**config.mk**
```make
export PLATFORM = ihp-sg13g2
export DESIGN_NAME = seq_det_ctrl
export DESIGN_NICKNAME = d
export VERILOG_FILES = /design/src/rtl/seq_det_pkg.sv /design/src/rtl/seq_shift_matcher.sv /design/src/rtl/seq_det_ctrl.sv
export SDC_FILE = /design/constraint.sdc
export NUM_CORES = 1
export LEC_CHECK = 0
export ABC_CLOCK_PERIOD_IN_PS = 2500
export BUFFER_PORTS_ARGS = -buffer_cell sg13g2_buf_2
export CORE_AREA = 18 18 127 87
export DETAILED_ROUTE_END_ITERATION = 10
export DIE_AREA = 0 0 145 105
export PLACE_DENSITY = 0.75
export REMOVE_ABC_BUFFERS = 1
export SLEW_MARGIN = 20
export SYNTH_ARGS = -nofsm -noshare
export SYNTH_HDL_FRONTEND = slang
export SYNTH_HIERARCHICAL = 1
export SYNTH_SLANG_ARGS = --single-unit
export TNS_END_PERCENT = 100
```
**constraint.sdc**
```tcl
create_clock -name clk -period 2.5 [get_ports clk]
set_input_delay 0.625 -clock clk [delete_from_list [all_inputs] [get_ports clk]]
set_output_delay 0.625 -clock clk [all_outputs]
set_load 0.005 [all_outputs]
```
**src/rtl/seq_det_pkg.sv**
```systemverilog
// seq_det_pkg: shared state type, default sizes and length-width helper for the pattern detector
package seq_det_pkg;
  localparam int DEF_MAX_LEN = 8;
  localparam int DEF_CNT_W = 8;
  typedef enum logic {IDLE = 1'b0, RUN = 1'b1} state_e;
  function automatic int len_w(input int max_len);
    return $clog2(max_len + 1);
  endfunction
endpackage

```
**src/rtl/seq_shift_matcher.sv**
```systemverilog
// seq_shift_matcher: bit history, fresh-bit count and masked pattern compare
// clk/rst: clock, async high reset; shift_en: accept bit_in; clr: wipe history and count
// overlap: keep count after a hit; pattern/len: active config; hit: combinational match on this shift
module seq_shift_matcher import seq_det_pkg::*; #(
  parameter int MAX_LEN = DEF_MAX_LEN,
  parameter int LEN_W = len_w(DEF_MAX_LEN)
) (
  input  logic               clk,
  input  logic               rst,
  input  logic               shift_en,
  input  logic               clr,
  input  logic               bit_in,
  input  logic               overlap,
  input  logic [MAX_LEN-1:0] pattern,
  input  logic [LEN_W-1:0]   len,
  output logic               hit
);
  logic [MAX_LEN-1:0] hist_q, hist_d, mask;
  logic [LEN_W-1:0] cnt_q, cnt_d, cnt_inc;
  always_comb begin
    for (int i = 0; i < MAX_LEN; i++) mask[i] = i < int'(len);
    hist_d = {hist_q[MAX_LEN-2:0], bit_in};
    cnt_inc = cnt_q >= len ? len : cnt_q + LEN_W'(1);
    hit = shift_en && (cnt_inc >= len) && (((hist_d ^ pattern) & mask) == '0);
    // non-overlap restarts the fresh-bit count so the next hit needs len new bits
    cnt_d = clr ? '0 : !shift_en ? cnt_q : (hit && !overlap) ? '0 : cnt_inc;
  end
  always_ff @(posedge clk or posedge rst)
    if (rst) begin
      hist_q <= '0;
      cnt_q <= '0;
    end else begin
      cnt_q <= cnt_d;
      hist_q <= clr ? '0 : shift_en ? hist_d : hist_q;
    end
endmodule

```
**src/rtl/seq_det_ctrl.sv**
```systemverilog
// seq_det_ctrl: programmable serial pattern detector with IDLE/RUN control and saturating match count
// cfg_valid/cfg_ready/cfg_pattern/cfg_len/cfg_overlap: config handshake (IDLE only); cfg_err: illegal length pulse
// start/stop: run control; in_valid/in: serial bits; busy: in RUN; match: detection pulse
// match_cnt/cnt_sat: saturating count since last start and its sticky full flag
module seq_det_ctrl import seq_det_pkg::*; #(
  parameter int MAX_LEN = DEF_MAX_LEN,
  parameter int CNT_W = DEF_CNT_W,
  localparam int LEN_W = len_w(MAX_LEN)
) (
  input  logic               clk,
  input  logic               rst,
  input  logic               cfg_valid,
  output logic               cfg_ready,
  input  logic [MAX_LEN-1:0] cfg_pattern,
  input  logic [LEN_W-1:0]   cfg_len,
  input  logic               cfg_overlap,
  output logic               cfg_err,
  input  logic               start,
  input  logic               stop,
  input  logic               in_valid,
  input  logic               in,
  output logic               busy,
  output logic               match,
  output logic [CNT_W-1:0]   match_cnt,
  output logic               cnt_sat
);
  state_e state_q, state_d;
  logic loaded_q, loaded_d, ov_q, ov_d, match_q, sat_q, sat_d, err_q;
  logic [MAX_LEN-1:0] pat_q, pat_d;
  logic [LEN_W-1:0] len_q, len_d;
  logic [CNT_W-1:0] cnt_q, cnt_d;
  logic cfg_fire, cfg_ok, load, go, hit;
  always_comb begin
    cfg_ready = state_q == IDLE;
    busy = state_q == RUN;
    cfg_fire = cfg_valid && cfg_ready;
    cfg_ok = (cfg_len != '0) && (cfg_len <= LEN_W'(MAX_LEN));
    load = cfg_fire && cfg_ok;
    loaded_d = loaded_q || load;
    pat_d = load ? cfg_pattern : pat_q;
    len_d = load ? cfg_len : len_q;
    ov_d = load ? cfg_overlap : ov_q;
    // a config accepted on the start edge already counts as loaded
    go = cfg_ready && start && loaded_d;
    state_d = go ? RUN : (busy && stop) ? IDLE : state_q;
    cnt_d = go ? '0 : (hit && cnt_q != '1) ? cnt_q + CNT_W'(1) : cnt_q;
    sat_d = go ? 1'b0 : sat_q || (cnt_d == '1);
  end
  always_ff @(posedge clk or posedge rst)
    if (rst) begin
      state_q <= IDLE;
      loaded_q <= 1'b0;
      pat_q <= '0;
      len_q <= '0;
      ov_q <= 1'b0;
      match_q <= 1'b0;
      cnt_q <= '0;
      sat_q <= 1'b0;
      err_q <= 1'b0;
    end else begin
      state_q <= state_d;
      loaded_q <= loaded_d;
      pat_q <= pat_d;
      len_q <= len_d;
      ov_q <= ov_d;
      match_q <= hit;
      cnt_q <= cnt_d;
      sat_q <= sat_d;
      err_q <= cfg_fire && !cfg_ok;
    end
  seq_shift_matcher #(.MAX_LEN(MAX_LEN), .LEN_W(LEN_W)) u_match (
    .clk(clk),
    .rst(rst),
    .shift_en(busy && in_valid),
    .clr(go),
    .bit_in(in),
    .overlap(ov_q),
    .pattern(pat_q),
    .len(len_q),
    .hit(hit)
  );
  assign match = match_q;
  assign match_cnt = cnt_q;
  assign cnt_sat = sat_q;
  assign cfg_err = err_q;
endmodule
```
==> flow_metrics.py <==
metrics = {
    "power_and_ir_drop": {
        "ir_worst_vdd_v": 0.00375,
        "power_leakage_nw": 221,
        "p_per_area_nw_per_um2": 417,
    },
    "hold_path": {
        "min_delay_worst_endpoint": "loaded_q",
        "min_path_cells": 1,
        "hold_path_startpoint": "loaded_q",
        "min_path_type": "flop to flop",
    },
    "clock_network": {
        "path_clk_slew_ns": 0.05,
        "h-tree-depth": 3,
        "cts_hold_repair.buffers": 0,
        "cts_sinks": 37,
        "clk_path_buf_depth": 2,
        "cts_buffers": 9,
        "cts_resized": 0,
        "clockRootBuffer": "buf_4",
        "clkLatencyLatePin_ns": 0.23,
        "cts_tree": "built",
        "post-cts-setup-buffers": 0,
    },
    "flow_run": {
        "maxCapViolations": 0,
    },
    "timing": {
        "finClkSkew_ns": 0.00628,
        "worst_hold_slack_ns": 0.289,
        "finalHoldViolations": 0,
        "rsz0062_at_grt": "no",
        "setup_viol": 0,
        "layout_min_cycle_time_ns": 1.99,
        "period_share_pct": 79.7,
        "tightest_slew_ns": 0.294,
        "drv_slew": 0,
        "drv_fanout": 0,
        "maxSlewHeadroom_pct": 88.3,
        "max_freq_ghz": 0.502,
        "tns_ns": 0,
    },
    "synthesis": {
        "synthXorXnorAreaFrac_pct": 3.94,
        "synth_seq_area_share_pct": 49.2,
        "ys_ff_latch": 37,
        "ys_types": 28,
        "synth-main-ff-cell": "dfrbpq_1",
        "yosysMostFrequentCell": "dfrbpq_1",
        "synthCells": 221,
        "synth_top_area_share_pct": 49.2,
        "synth_area_leaders": "dfrbpq_1, mux2_1, a21oi_1",
        "synth_area_um2": 3680,
        "synth-simple-area-share_pct": 24.3,
        "synth_compound_area_share_pct": 10.1,
        "yosys.area.top_type": "dfrbpq_1",
        "synth.avg_cell_area_um2": 16.7,
        "netlist_top_cells_count": "dfrbpq_1, nand2_1, a21oi_1",
        "synth_comb_area_leader": "simple AND/OR/NAND/NOR gates",
        "muxShareOfSynthArea_pct": 7.54,
        "yosysWarnings": 4,
    },
    "die": {
        "die_width_um": 145,
        "coreArea_um2": 7380,
        "start_util_pct": 49.9,
        "io_pins": 33,
        "tap_cells": 0,
        "die_h_um": 105,
        "die_area_um2": 15200,
        "std_cell_rows": 18,
    },
    "placement": {
        "dp_hpwl_mm": 5.20,
        "place_congestion": 0.506,
        "port_buffers": 32,
    },
    "finish": {
        "layout.nets": 290,
        "drive_gt1_share_pct": 17.3,
        "multi_input_area_um2": 1690,
        "syn_to_final_growth_pct": 11.9,
        "seq_area_um2": 1810,
        "diodes": 0,
        "fillers": 418,
        "finish.utilization_pct": 55.8,
    },
    "route": {
        "drt_iter0_drc": 115,
        "wl_mm": 6.67,
        "wl_metal2_mm": 3.44,
        "drcViolationCount": 0,
        "ant_nets": 0,
        "wl_metal4_um": 19,
        "metal3_length_mm": 3.20,
        "vias_per_cell": 6.19,
        "wire_per_inst_um": 24.6,
        "dr.pass1.iters": 4,
        "dr_total_vias": 1677,
    },
    "setup_path": {
        "critPathArrivalTime_ns": 2.11,
        "critPathMaxFanout": 8,
        "reg2regPathDepth": 9,
        "endpoint_kind": "flop",
        "start_kind": "flop",
        "cp_slowest_cell": "a221oi_1",
        "crit_buf_inv": 1,
        "cp_data_required_time_ns": 2.62,
        "rrSetupSlack_ns": 0.51,
        "crit_type": "flop to flop",
        "max_stage_delay_ns": 0.28,
        "cp_common_cell": "a221oi_1",
        "critPathTopFamily": "simple AND/OR/NAND/NOR gates",
        "r2r_end": "match_cnt[5]",
        "worst-path-stages": 9,
        "crit_chain": "inv_1 -> a221oi_1 -> a221oi_1 -> a221oi_1 -> and3_1 -> and4_1 -> and3_1 -> mux2_1 -> nor2b_1",
        "r2r_start": "u_match/cnt_q[2]",
    },
    "grt": {
        "grt_overflow": 0,
        "grt_antenna_before_repair": 0,
        "grt_pass1_wl_mm": 11.1,
        "grt_pass1_vias": 1811,
        "grt_usage_pct": 6.40,
        "grt_max_degree": 9,
    },
    "run_status": {
        "status": "completed",
    },
}
cells in the final DEF (no fill, tap or decap), types with 2 or more instances in the layout:
master	netlist	final
mux2_1	12	12
nor2b_1	11	11
a221oi_1	3	3
nand2_1	24	24
and3_1	5	5
or2_1	2	2
and4_1	2	2
nor4_1	4	4
inv_1	15	18
nand2b_1	8	8
a21o_1	2	2
nand3b_1	2	2
mux2_2	3	3
buf_2	0	32
xor2_1	4	4
nor3_1	10	10
a21oi_1	22	22
o21ai_1	10	10
buf_1	4	12
dfrbpq_1	37	37
nand4_1	6	6
buf_4	0	10
xnor2_1	6	6
and2_1	5	5
nor2_1	13	13
nand3_1	5	5
final cells by class:
type / count / share of cell area (%)
repair buffers: 45 / 9.51
multi-input cells: 162 / 41.0
clock inverters: 3 / 0.396
clock buffers: 9 / 3.17
inverters: 15 / 1.98
flip-flops and latches: 37 / 44.0
stage by stage:
step,setup slack (ns),power [mW],area (um2),cells
after detailed placement,0.410,1.45,3970,259
final,0.506,1.72,4120,271
after CTS,0.535,1.72,4120,271
after floorplan,0.565,1.31,3580,214
after global placement,0.428,1.43,3970,259
after global routing,0.348,1.81,4120,271
metal layers:
layer | track usage (%) | vias up | part of all wire [%]
Metal1 | - | 887 | -
Metal2 | 15.0 | 775 | 52
Metal5 | 0 | - | 0.075
Metal3 | 11.1 | 13 | 48
Metal4 | 0 | 2 | 0.28
worst reg2reg max path, stage delays in order (launching register included):
cell	delay, ns
dfrbpq_1	0.27
inv_1	0.08
a221oi_1	0.28
a221oi_1	0.17
a221oi_1	0.21
and3_1	0.21
and4_1	0.24
and3_1	0.18
mux2_1	0.17
nor2b_1	0.07
state kept, by name, indices dropped and copies added, names as in the netlist:
register and flops:
len_q 4, pat_q 8, u_match/cnt_q 4, match_cnt 8, loaded_q 1, busy 1
match 1, cfg_err 1, u_match/hist_q 7, ov_q 1, cnt_sat 1
logic make-up after synthesis:
logic type             after synthesis
AO/OA/AOI/OAI                       38
XOR/XNOR                            10
buffers and inverters               22
flip-flops                          37
multiplexers                        15
AND/OR/NAND/NOR                     99
where the power goes:
group,total [mW],internal (mW),switching (mW)
registers,1.04,0.959,0.0830
logic,0.398,0.200,0.199
clock network,0.277,0.135,0.141
worst max-delay path by stage:
stage	from	endpoint	slack [ns]
after detailed placement	in	match_cnt[5]	0.41
after CTS	u_match/cnt_q[2]	match_cnt[5]	0.54
after global routing	u_match/cnt_q[2]	match_cnt[5]	0.35
after global placement	in	match_cnt[5]	0.43
final	u_match/cnt_q[2]	match_cnt[5]	0.51
after floorplan	in	match_cnt[5]	0.56
Note: power is estimated with default switching activity, not from simulation.
